<file path="src/rtl/lpm_rom_arbiter.sv">
// Round-robin read arbiter in front of a 2-cycle registered lpm_rom; tracks winner index to returns.
// Optional out-of-range checking is enabled by defining LPM_ROM_ARB_BOUND_CHECK_EN.
module lpm_rom_arbiter #(
  parameter int unsigned lpm_width    = 8,
  parameter int unsigned lpm_widthad  = 8,
  parameter int unsigned lpm_numwords = 1 << lpm_widthad,
  parameter int unsigned num_req      = 4
) (
  input  logic                           clock,
  input  logic                           aclr_n,
  input  logic [num_req-1:0]             req,
  input  logic [num_req*lpm_widthad-1:0] addr,
  output logic [num_req-1:0]             gnt,
  output logic [num_req-1:0]             rvalid,
  output logic [lpm_width-1:0]           rdata,
  output logic                           rerr,
  output logic [lpm_widthad-1:0]         rom_address,
  output logic                           rom_memenab,
  input  logic [lpm_width-1:0]           rom_q
);

  localparam int unsigned PtrW = $clog2(num_req);

  logic [PtrW-1:0]        ptr_q;
  logic [PtrW-1:0]        win_idx;
  logic                   win_found;
  logic [lpm_widthad-1:0] sel_addr;
  logic [lpm_widthad-1:0] addr_q;
  logic                   grant_err;

  logic                   s1_valid_q, s2_valid_q;
  logic [PtrW-1:0]        s1_idx_q, s2_idx_q;
  logic                   s1_err_q, s2_err_q;

  // Scan req starting at ptr_q, wrapping modulo num_req; first hit wins.
  always_comb begin
    int cand;
    cand      = 0;
    win_found = 1'b0;
    win_idx   = '0;
    for (int k = 0; k < int'(num_req); k++) begin
      cand = int'(ptr_q) + k;
      if (cand >= int'(num_req)) cand = cand - int'(num_req);
      for (int j = 0; j < int'(num_req); j++) begin
        if (!win_found && (j == cand) && req[j]) begin
          win_found = 1'b1;
          win_idx   = PtrW'(j);
        end
      end
    end
  end

  always_comb begin
    gnt      = '0;
    sel_addr = '0;
    for (int j = 0; j < int'(num_req); j++) begin
      gnt[j] = win_found && (win_idx == PtrW'(j));
      if (gnt[j]) sel_addr = addr[j*lpm_widthad +: lpm_widthad];
    end
  end

`ifdef LPM_ROM_ARB_BOUND_CHECK_EN
  assign grant_err = win_found && (64'(sel_addr) >= 64'(lpm_numwords));
`else
  assign grant_err = 1'b0;
`endif

  // Out-of-range grants still launch, but the ROM sees address 0.
  always_comb begin
    if (!win_found)     rom_address = addr_q;
    else if (grant_err) rom_address = '0;
    else                rom_address = sel_addr;
  end

  assign rom_memenab = 1'b1;

  always_ff @(posedge clock or negedge aclr_n) begin
    if (!aclr_n) begin
      ptr_q      <= '0;
      addr_q     <= '0;
      s1_valid_q <= 1'b0;
      s1_idx_q   <= '0;
      s1_err_q   <= 1'b0;
      s2_valid_q <= 1'b0;
      s2_idx_q   <= '0;
      s2_err_q   <= 1'b0;
    end else begin
      if (win_found) begin
        addr_q <= rom_address;
        if (win_idx == PtrW'(num_req - 1)) ptr_q <= '0;
        else                                ptr_q <= win_idx + PtrW'(1);
      end
      s1_valid_q <= win_found;
      s1_idx_q   <= win_idx;
      s1_err_q   <= grant_err;
      s2_valid_q <= s1_valid_q;
      s2_idx_q   <= s1_idx_q;
      s2_err_q   <= s1_err_q;
    end
  end

  always_comb begin
    rvalid = '0;
    for (int j = 0; j < int'(num_req); j++) begin
      rvalid[j] = s2_valid_q && (s2_idx_q == PtrW'(j));
    end
  end

  assign rdata = (s2_valid_q && !s2_err_q) ? rom_q : '0;

`ifdef LPM_ROM_ARB_BOUND_CHECK_EN
  assign rerr = s2_valid_q && s2_err_q;
`else
  assign rerr = 1'b0;
`endif

endmodule

</file>
<file path="config.mk">
export PLATFORM = asap7
export DESIGN_NAME = lpm_rom_arbiter
export DESIGN_NICKNAME = d
export VERILOG_FILES = /design/src/rtl/lpm_rom_arbiter.sv
export SDC_FILE = /design/constraint.sdc
export NUM_CORES = 1
export LEC_CHECK = 0
export ABC_AREA = 1
export CORE_AREA = 1 1 7.9 8.1
export CORNER = BC
export DETAILED_ROUTE_END_ITERATION = 8
export DIE_AREA = 0 0 8.9 9.1
export DONT_BUFFER_PORTS = 1
export PLACE_DENSITY_LB_ADDON = 0.2
export REMOVE_ABC_BUFFERS = 1
export SLEW_MARGIN = 5
export SYNTH_ARGS = -nofsm -noshare
export SYNTH_HDL_FRONTEND = slang
export SYNTH_SLANG_ARGS = --single-unit
</file>
<file path="constraint.sdc">
# times in ps, capacitances in fF
create_clock -name clock -period 640 [get_ports clock]
set_input_delay 128 -clock clock [delete_from_list [all_inputs] [get_ports clock]]
set_output_delay 128 -clock clock [all_outputs]
set_load 1 [all_outputs]
</file>
==> results.md, run 1 <==
* Dpl ws at 151.0 ps
* Detailed-router iteration count before antenna repair at 2
* Vias at 1643
* CTS resizes at 0
* Core footprint at 48.14 um^2
* CTS tree: built
* Post-Syn Instances at 224
* GR Overflow Total at 0
* Synth warnings at 1
* Post-synthesis sequential area ratio at 24.50%
* Clock Path Buffers at 2
* Async set-or-reset flop fraction in the synthesized netlist at 100.0%
* RSZ-0062 raised after global routing: false
* Hold EP: s2_idx_q[0]
* HP Class: reg2reg
* M2 wire length at 141 um
* Mapped Area at 24.76 um^2
* Worst-case reg-to-reg path depth at 11
* Worst Tran Pin Value at 97.10 ps
* Relative slew slack at 69.66%
* Final WL at 448 um
* H-Tree Depth at 1
* Chip width at 8.900 um
* WL per Instance at 1.566 um
* Final WS setup at 150.9 ps
* Final worst path period share at 76.43%
* PortBufs at 0
* Critical path class: in2out
* HP Start: s1_idx_q[0]
* Share of cells above drive strength 1 at 13.68%
* Highest cell delay on the worst timing path at 37 ps
* Avg Vias per Cell at 5.745
* Fin. Hold Viols at 0
* # rows at 26
* Num Clock Sinks at 16
* Pins over their slew limit at 0
* Num CTS Buffers at 3
* Crit end category: output port
* CTS Hold Bufs at 0
* M4 routed WL at 44 um
* Die Area at 80.99 um^2
* Critical Path Source Type: input pin
* Fin crit period at 489.1 ps
* CP required at 512 ps
* Number of max-cap violations at 0
* R2R Path End: addr_q[2]
* Ys flop type: DFFASRHQNx1
* Final GP Congestion at 0.5030
* TNS Setup at 0 ps
* Most common cell after layout, fill and taps aside: INVx1
* Most used cell along the critical path: AOI21x1
* FF-to-FF Start: ptr_q[1]
* R2r setup slk at 309 ps
* Crit-path max FO at 10
* Clock skew at 2.553 ps
* DR DRC count at 0
* Nets@finish at 281
* Fmax at 2044 MHz
* Vias in the first global route at 1671
* Most frequent cells in the layout: INVx1, NAND2x1, NOR2x1
* GRT Util Overall at 7.032%
* Area grow syn2layout at 6.713%
* Effective utilization at floorplan at 51.42%
* Critical-path cell list: INVx2, NAND2x1, AOI21x1, NOR3x2, NAND3x2, NOR3x2, AOI21x1, INVx1, AOI21x1, NOR2x1, NOR2x1, NAND2x1
* HPWL after DPL at 376.1 um
* Maximum number of pins on one net before global-route repair at 17
* Final Setup Violations at 0
* Antenna diodes at 0
* Register bit total from synthesis at 16
* DR WL M3 at 223 um
* First-pass GRT wire length at 716 um
* WHS Path Cells at 1
* Fillers at 314
* Worst path slowest cell: AOI21x1
* Initial drt markers at 30
* Number of distinct library cells after synthesis at 27
* Syn_area_per_cell at 0.1105 um^2
* Outcome: complete, no violations
* Post CTS Setup Buffer Count at 0
* Ports at 72
* Worst-Skew Late Latency at 32 ps
* Worst Path Arrival at 361 ps
* Routed Antenna Nets at 0
* Clock Root Buffer: BUFx2
* Die Y at 9.100 um
* CP Buf/Inv Count at 2
* Clock Pin Slew Worst Setup and Hold Paths at 20 ps
* Delay-heaviest family, CP: simple AND/OR/NAND/NOR gates
[layer usage]
layer | track usage, % | vias up | part of all wire, %
M1 | - | 663 | -
M2 | 13.70 | 830 | 31
M3 | 14.94 | 101 | 50
M4 | 1.799 | 49 | 9.8
M5 | 3.821 | 0 | 8.9
M6 | 0 | 0 | 0
M7 | 0 | - | 0
[through the flow]
stage	cells	utilization, %	hold WS, ps	instance area, um^2
floorplan	229	-	30.83	24.42
global placement	282	54.06	31.02	26.03
detailed placement	282	54.06	31.39	26.03
CTS	286	54.88	31.47	26.42
global route	286	54.88	32.22	26.42
finish	286	54.88	31.16	26.42
[synthesized netlist by cell type, types with 4 or more instances]
cell type,number,share of area (%)
INVx2,4,0.94
NOR2x2,4,2.4
NOR3x1,9,5.8
AND3x1,5,1.8
OAI21x1,12,5.7
NOR2x1,30,11
AND4x1,8,3.3
AOI21x1,6,2.8
BUFx2,5,1.5
DFFASRHQNx1,16,24
NAND3x1,6,3.9
AND2x2,11,3.9
INVx1,54,9.5
NAND2x1,35,12
[logic make-up after synthesis]
group | count (synthesis) | synth area share [%]
other | 2 | 0.3534
flip-flops | 16 | 24.50
AO/OA/AOI/OAI | 21 | 9.835
AND/OR/NAND/NOR | 116 | 50.65
buffers and inverters | 69 | 14.66
[worst register-to-register path, stage delays in order (launching register included)]
cell and delay, ps:
DFFASRHQNx1 69, NOR2x2 25, NAND2x2 15, NAND3x2 21, NOR3x2 20, NAND3x2 24, NOR3x2 16, AOI21x1 36
NAND3x1 47, OAI21x1 22, NOR2x1 14, NAND2x1 10
[flip-flops by register name, summed over array words and instances (netlist names)]
name / flops
s1_valid_q: 1
s2_valid_q: 1
ptr_q: 2
addr_q: 8
s2_idx_q: 2
s1_idx_q: 2
[layout make-up]
cell class	instances	area [um^2]	share of cell area (%)
Clock buffer	4	0.3937	1.490
Inverter	58	2.595	9.823
Multi-Input combinational cell	137	14.97	56.68
Sequential cell	16	6.065	22.96
Tap cell	52	1.516	5.740
Tie cell	18	0.7873	2.980
Timing Repair Buffer	1	0.08748	0.3311
[how the worst max path moves through the flow]
stage | startpoint | cells past startpoint | endpoint | slack [ps]
floorplan | req[3] | 11 | rom_address[0] | 136
global placement | req[3] | 12 | rom_address[5] | 155
detailed placement | req[3] | 12 | rom_address[3] | 151
CTS | req[3] | 12 | rom_address[3] | 151
global route | req[3] | 12 | rom_address[3] | 136
finish | req[3] | 12 | rom_address[5] | 151
Power of run 1 is not shown: default switching activity piles up to over one toggle a cycle in this logic, so the estimate is an artifact.
==> run 2: changes to the inputs <==
clock period = 410 ps   (was 640 ps; I/O delays follow)
==> run 2 against run 1 <==
Effect of this change:
- setup slack got worse by 140 ps
- count of clock-buffer cells in the layout unchanged
- non-clock buffer count increased by 15
- final cell count increased by 5.6%
- via count up 4.5%
- sequential cell count is the same
- sequential share of layout area is 1.5 points lower
- global-route usage shrank 0.16 points
- critical path depth is the same
==> results.md, run 2 (same netlist as run 1, synthesis figures left out) <==
* Clock Path Buffers at 2 (unchanged)
* Highest cell delay on the worst timing path at 44 ps (was 37 ps)
* Clock Root Buffer: BUFx2 (unchanged)
* Worst Path Arrival at 313 ps (was 361 ps)
* Ports at 72 (unchanged)
* Area grow syn2layout at 13.96% (was 6.713%)
* DR DRC count at 0 (unchanged)
* Max FFs per register at 8 (unchanged)
* Most common cell after layout, fill and taps aside: INVx1 (unchanged)
* Fin crit period at 394.5 ps
* Fillers at 314 (unchanged)
* First-pass GRT wire length at 703 um (was 716 um)
* Die Y at 9.100 um (unchanged)
* Vias in the first global route at 1692 (was 1671)
* HP Class: in2async (was reg2reg)
* Chip width at 8.900 um (unchanged)
* Finished Cell Area at 28.21 um^2 (was 26.42 um^2)
* Pins over their slew limit at 0 (unchanged)
* Num CTS Buffers at 3 (unchanged)
* Delay-heaviest family, CP: simple AND/OR/NAND/NOR gates (unchanged)
* Num Clock Sinks at 16 (unchanged)
* Share of cells above drive strength 1 at 19.20% (was 13.68%)
* Maximum number of pins on one net before global-route repair at 17 (unchanged)
* Fmax at 2535 MHz
* Die Area at 80.99 um^2 (unchanged)
* Critical-path cell list: BUFx6f, NOR2x2, NAND2x2, NAND3x2, NOR3x2, NAND3x2, NOR3x2, AOI21x1, BUFx3, AND4x1, NOR2x1, NAND2x1 (was INVx2, NAND2x1, AOI21x1, NOR3x2, NAND3x2, NOR3x2, AOI21x1, INVx1, AOI21x1, NOR2x1, NOR2x1, NAND2x1)
* Most flops, register: addr_q (unchanged)
* Dpl ws at 17.00 ps (was 151.0 ps)
* HPWL after DPL at 379.1 um (was 376.1 um)
* Antenna diodes at 0 (unchanged)
* Avg Vias per Cell at 5.685 (was 5.745)
* Detailed-router iteration count before antenna repair at 2 (unchanged)
* Sequential Area at 6.065 um^2 (unchanged)
* Cell Area, Placed at 26.29 um^2 (was 26.03 um^2)
* Effective utilization at floorplan at 51.42% (unchanged)
* Worst-Skew Late Latency at 32 ps (about the same)
* RSZ-0062 raised after global routing: true (was false)
* Worst Tran Pin Value at 50.85 ps (was 97.10 ps)
* Multi-input logic area at 15.19 um^2 (was 14.97 um^2)
* GR Overflow Total at 0 (unchanged)
* Crit-path max FO at 12 (was 10)
* # rows at 26 (unchanged)
* Core footprint at 48.14 um^2 (unchanged)
* Number of max-cap violations at 0 (unchanged)
* PortBufs at 0 (unchanged)
* CP required at 328 ps (was 512 ps)
* Most frequent cells in the layout: INVx1, NAND2x1, NOR2x1 (unchanged)
* Clock Pin Slew Worst Setup and Hold Paths at 21 ps (was 20 ps)
* Initial drt markers at 29 (was 30)
* Critical Path Source Type: flop (was input pin)
* WL per Instance at 1.523 um (was 1.566 um)
* Final Setup Violations at 0 (unchanged)
* H-Tree Depth at 1 (unchanged)
* Routed Antenna Nets at 0 (unchanged)
* CP Buf/Inv Count at 2 (unchanged)
* Relative slew slack at 84.11% (was 69.66%)
* Nets@finish at 297 (was 281)
* Crit end category: output port (unchanged)
* Vias at 1717 (was 1643)
* Outcome: complete, no violations (unchanged)
* Final WS setup at 15.49 ps (was 150.9 ps)
* Critical path class: reg2out (was in2out)
* Final GP Congestion at 0.5215 (was 0.5030)
* Final worst path period share at 96.22%
* Worst path slowest cell: DFFASRHQNx1 (was AOI21x1)
* Final WL at 460 um (was 448 um)
* Clock skew at 2.496 ps (was 2.553 ps)
* GRT Util Overall at 6.873% (was 7.032%)
* Fin. Hold Viols at 0 (unchanged)
* CTS tree: built (unchanged)
## run 2: cell count changes in the layout (fill, tap and decap cells not counted), sizes merged
cell	delta
BUF	+15
NOR2	+1
## run 2: layout make-up
type,instances,area share (%)
Clock buffer,4,1.395
Inverter,58,9.199
Multi-Input combinational cell,138,53.85
Sequential cell,16,21.50
Tap cell,52,5.375
Tie cell,18,2.791
Timing Repair Buffer,16,5.891
## run 2: path summary, 6_finish.rpt
check | startpoint | to | slack [ps] | cells after the start
setup / recovery | ptr_q[0] | rom_address[5] | 15 | 12
hold / removal | aclr_n | s2_idx_q[0] | 29 | 0
setup reg to reg | ptr_q[0] | addr_q[1] | 118 | 13
hold reg to reg | s1_idx_q[1] | s2_idx_q[1] | 31 | 1
max in group asynchronous | aclr_n | addr_q[0] | 368 | 0
min in group clock | s1_idx_q[1] | s2_idx_q[1] | 31 | 1
## run 2: per-stage QoR
stage               hold slack [ps]  cells  setup TNS (ps)  utilization [%]
global route                  27.43    302          -5.354            58.60
floorplan                     30.83    229          -12.57                -
finish                        29.41    302               0            58.60
CTS                           28.90    293               0            56.39
global placement              31.15    285               0            54.60
detailed placement            31.37    285               0            54.60
## run 2: timing repair
item | in CTS | in global routing
gates cloned | 0 | 1
resized for setup | 0 | 2
hold endpoints to repair | 0 | 0
hold buffers | 0 | 0
pin swaps | 0 | 3
setup buffers | 4 | 8
setup endpoints to repair | 8 | 8
## run 2: per-layer routing
layer	wire length, um	part of all wire (%)	vias up	GRT usage [%]
M1	-	-	695	-
M6	0	0	0	0
M5	39	8.5	0	3.821
M2	148	32	860	14.27
M4	56	12	49	2.569
M7	0	0	-	0
M3	214	47	113	13.10
Power of run 2 is left out for the same reason.
==> run 3: changes to the inputs <==
ABC_AREA = not set   (was 1)
CORE_AREA = 1 1 6.6 6.8   (was 1 1 7.9 8.1)
DIE_AREA = 0 0 7.6 7.8   (was 0 0 8.9 9.1)
==> run 3 against run 2 <==
Effect of this change:
- first-iteration DRC count grew to 3.2 times the previous value
- sequential share of layout area grew 14 points
- setup slack gained 77 ps
- critical path depth shrank 7
- die area shrank 27%
- worst hold slack gained 0.32 ps
- synthesized cell count shrank 47%
- cell area shrank 39%
- clock skew shrank 0.53 ps
==> results.md, run 3 <==
* Routed Antenna Nets at 0 (unchanged)
* Die Area at 59.28 um^2 (was 80.99 um^2)
* Relative slew slack at 74.36% (was 84.11%)
* Finished Cell Area at 17.18 um^2 (was 28.21 um^2)
* # rows at 21 (was 26)
* Delay-heaviest family, CP: compound AO/OA/AOI/OAI gates (was simple AND/OR/NAND/NOR gates)
* Async set-or-reset flop fraction in the synthesized netlist at 100.0% (unchanged)
* R2R Path End: addr_q[7] (was addr_q[1])
* Final GP Congestion at 0.5103 (was 0.5215)
* Number of max-cap violations at 0 (unchanged)
* Largest vdd supply drop at 6.234 mV
* Clk network pwr share at 10.2%
* Post-synthesis sequential area ratio at 37.18% (was 24.50%)
* Antenna diodes at 0 (unchanged)
* Logic pwr share at 48.1%
* GR Overflow Total at 0 (unchanged)
* CP required at 328 ps (about the same)
* Die Y at 7.800 um (was 9.100 um)
* Syn_area_per_cell at 0.1383 um^2 (was 0.1105 um^2)
* Cell Area, Placed at 16.96 um^2 (was 26.29 um^2)
* FF-to-FF Start: ptr_q[1] (was ptr_q[0])
* TNS Setup at 0 ps (unchanged)
* Worst path slowest cell: DFFASRHQNx1 (unchanged)
* M4 routed WL at 65 um (was 56 um)
* Most frequent cells in the layout: INVx1, TIEHIx1, DFFASRHQNx1 (was INVx1, NAND2x1, NOR2x1)
* Critical Path Source Type: flop (unchanged)
* DR WL M3 at 137 um (was 214 um)
* Worst Tran Pin Value at 82.06 ps (was 50.85 ps)
* RSZ-0062 raised after global routing: false (was true)
* Most flops, register: addr_q (unchanged)
* Final WL at 340 um (was 460 um)
* Sw Share at 36.80%
* Clock Root Buffer: BUFx2 (unchanged)
* Dpl ws at 122.0 ps (was 17.00 ps)
* Num CTS Buffers at 3 (unchanged)
* CTS resizes at 0 (unchanged)
* R2r setup slk at 198 ps (was 118 ps)
* Mapped Area at 16.32 um^2 (was 24.76 um^2)
* Register bit total from synthesis at 16 (unchanged)
* Chip width at 7.600 um (was 8.900 um)
* Max FFs per register at 8 (unchanged)
* CP Buf/Inv Count at 1 (was 2)
* Crit-path max FO at 9 (was 12)
* Count leader, synth: INVx1 (unchanged)
* Highest cell delay on the worst timing path at 73 ps (was 44 ps)
* Clock Pin Slew Worst Setup and Hold Paths at 19 ps (was 21 ps)
* Worst path depth at 5 (was 12)
* Share of cells above drive strength 1 at 27.42% (was 19.20%)
* PortBufs at 0 (unchanged)
* GRT Util Overall at 6.673% (was 6.873%)
* Final worst path period share at 77.33% (was 96.22%)
* Ys flop type: DFFASRHQNx1 (unchanged)
* Effective utilization at floorplan at 51.73% (was 51.42%)
* Avg Vias per Cell at 7.337 (was 5.685)
* M2 wire length at 107 um (was 148 um)
* PwrDens at 15330 nW/um^2
* Fillers at 174 (was 314)
* Leak at 0.007021 uW
* CTS Hold Bufs at 0 (unchanged)
* Synth warnings at 1 (unchanged)
* Final Setup Violations at 0 (unchanged)
* Pint at 166.4 uW
* Fmax at 3154 MHz (was 2535 MHz)
* Worst-case reg-to-reg path depth at 4 (was 13)
* Ports at 72 (unchanged)
* Post-Syn Instances at 118 (was 224)
* Post-synth top cells: INVx1, DFFASRHQNx1, AND2x2 (was INVx1, NAND2x1, NOR2x1)
* Number of distinct library cells after synthesis at 25 (was 27)
* Worst Path Arrival at 235 ps (was 313 ps)
* H-Tree Depth at 1 (unchanged)
* Worst-Skew Late Latency at 31 ps (was 32 ps)
* Most common cell after layout, fill and taps aside: INVx1 (unchanged)
* Fin crit period at 317.1 ps (was 394.5 ps)
* Detailed-router iteration count before antenna repair at 4 (was 2)
* Fin. Hold Viols at 0 (unchanged)
* Main area contributors after synthesis: DFFASRHQNx1, AO221x1, AO222x2 (was DFFASRHQNx1, NAND2x1, NOR2x1)
* Vias in the first global route at 1185 (was 1692)
* Critical path class: reg2out (unchanged)
* Reg power frac at 41.7%
* Pins over their slew limit at 0 (unchanged)
* NetSw at 96.92 uW
* First-pass GRT wire length at 510 um (was 703 um)
* Num Clock Sinks at 16 (unchanged)
* Share of the synthesized area in the top cell type at 37.18% (was 24.50%)
* Area grow syn2layout at 5.272% (was 13.96%)
* Maximum number of pins on one net before global-route repair at 19 (was 17)
* HP Class: in2async (unchanged)
* Critical-path cell list: INVx6, AO21x1, OA211x2, AO222x2, AO221x2 (was BUFx6f, NOR2x2, NAND2x2, NAND3x2, NOR3x2, NAND3x2, NOR3x2, AOI21x1, BUFx3, AND4x1, NOR2x1, NAND2x1)
* Post-synth top area cell: DFFASRHQNx1 (unchanged)
* Outcome: complete, no violations (unchanged)
* Clock Path Buffers at 2 (unchanged)
* CTS tree: built (unchanged)
* Core footprint at 31.54 um^2 (was 48.14 um^2)
* Crit end category: output port (unchanged)
* WL per Instance at 2.048 um (was 1.523 um)
* Clock skew at 1.964 ps (was 2.496 ps)
* Initial drt markers at 93 (was 29)
* DR DRC count at 0 (unchanged)
* Nets@finish at 172 (was 297)
* Final WS setup at 92.95 ps (was 15.49 ps)
* Vias at 1218 (was 1717)
* HPWL after DPL at 268.2 um (was 379.1 um)
* Post CTS Setup Buffer Count at 0 (was 4)
-- run 3: changes by cell type in the layout (fill, tap and decap cells not counted), sizes merged, moves of 3 or more --
cell,previous run,this run
NAND3,8,0
AO222,0,8
NAND2,37,1
OA21,0,3
BUF,20,3
AO221,0,16
AOI21,6,2
NOR2,35,3
OAI21,12,2
AND4,8,0
AO21,1,8
NOR3,11,0
AO32,0,3
INV,58,21
-- run 3: per-layer routing --
metal	global-route usage, %	up-vias	part of all wire, %
M1	-	428	-
M2	13.74	615	31
M3	11.57	137	40
M4	4.962	38	19
M5	3.059	0	8.5
M6	0	0	0
M7	0	-	0
-- run 3: cell families (layout without fill, tap and decap cells) --
group	Yosys count	after routing	synth area share, %
buf+inv	34	24	14.03
other cells	2	18	0.5362
flops	16	16	37.18
compound gates	45	45	37.00
simple gates	21	21	11.26
-- run 3: stage by stage --
stage / total power, uW / hold slack [ps] / std cells / utilization [%]
floorplan: 224.7 / 30.83 / 121 / -
global placement: 236.4 / 31.08 / 163 / 53.77
detailed placement: 238.4 / 31.22 / 163 / 53.77
CTS: 264.3 / 29.44 / 166 / 54.46
global route: 272.8 / 28.29 / 166 / 54.46
finish: 263.4 / 29.73 / 166 / 54.46
-- run 3: worst register-to-register path, stage delays in order, from the launching register on --
cell and delay (ps):
DFFASRHQNx1 73, INVx6 18, AO22x1 21, AO32x1 50
AO221x2 38
-- run 3: power by group through the flow --
| stage | clock network, uW | logic [uW] | registers, uW |
|---|---|---|---|
| after floorplan | 0 | 115 | 109 |
| after global placement | 0 | 125 | 111 |
| after detailed placement | 0 | 127 | 112 |
| after CTS | 27.5 | 127 | 110 |
| after global routing | 28.7 | 133 | 111 |
| final | 26.9 | 127 | 110 |
-- run 3: how the worst max path moves through the flow --
stage	startpoint	to	slack, ps
6_report	ptr_q[1]	rom_address[1]	93
5_1_grt	ptr_q[1]	rom_address[1]	87
4_1_cts	ptr_q[1]	rom_address[1]	94
3_5_place_dp	req[2]	rom_address[1]	122
3_3_place_gp	req[2]	rom_address[7]	123
2_1_floorplan	req[2]	rom_address[0]	129
-- run 3: area by class of cell --
cell class	count	area, um^2	area share [%]
multi-input cells	66	7.873	45.84
flip-flops and latches	16	6.065	35.31
well taps	42	1.225	7.131
inverters	21	1.006	5.857
tie cells	18	0.7873	4.584
clock buffers	3	0.2187	1.273
Note: power is estimated with default switching activity, not from simulation.
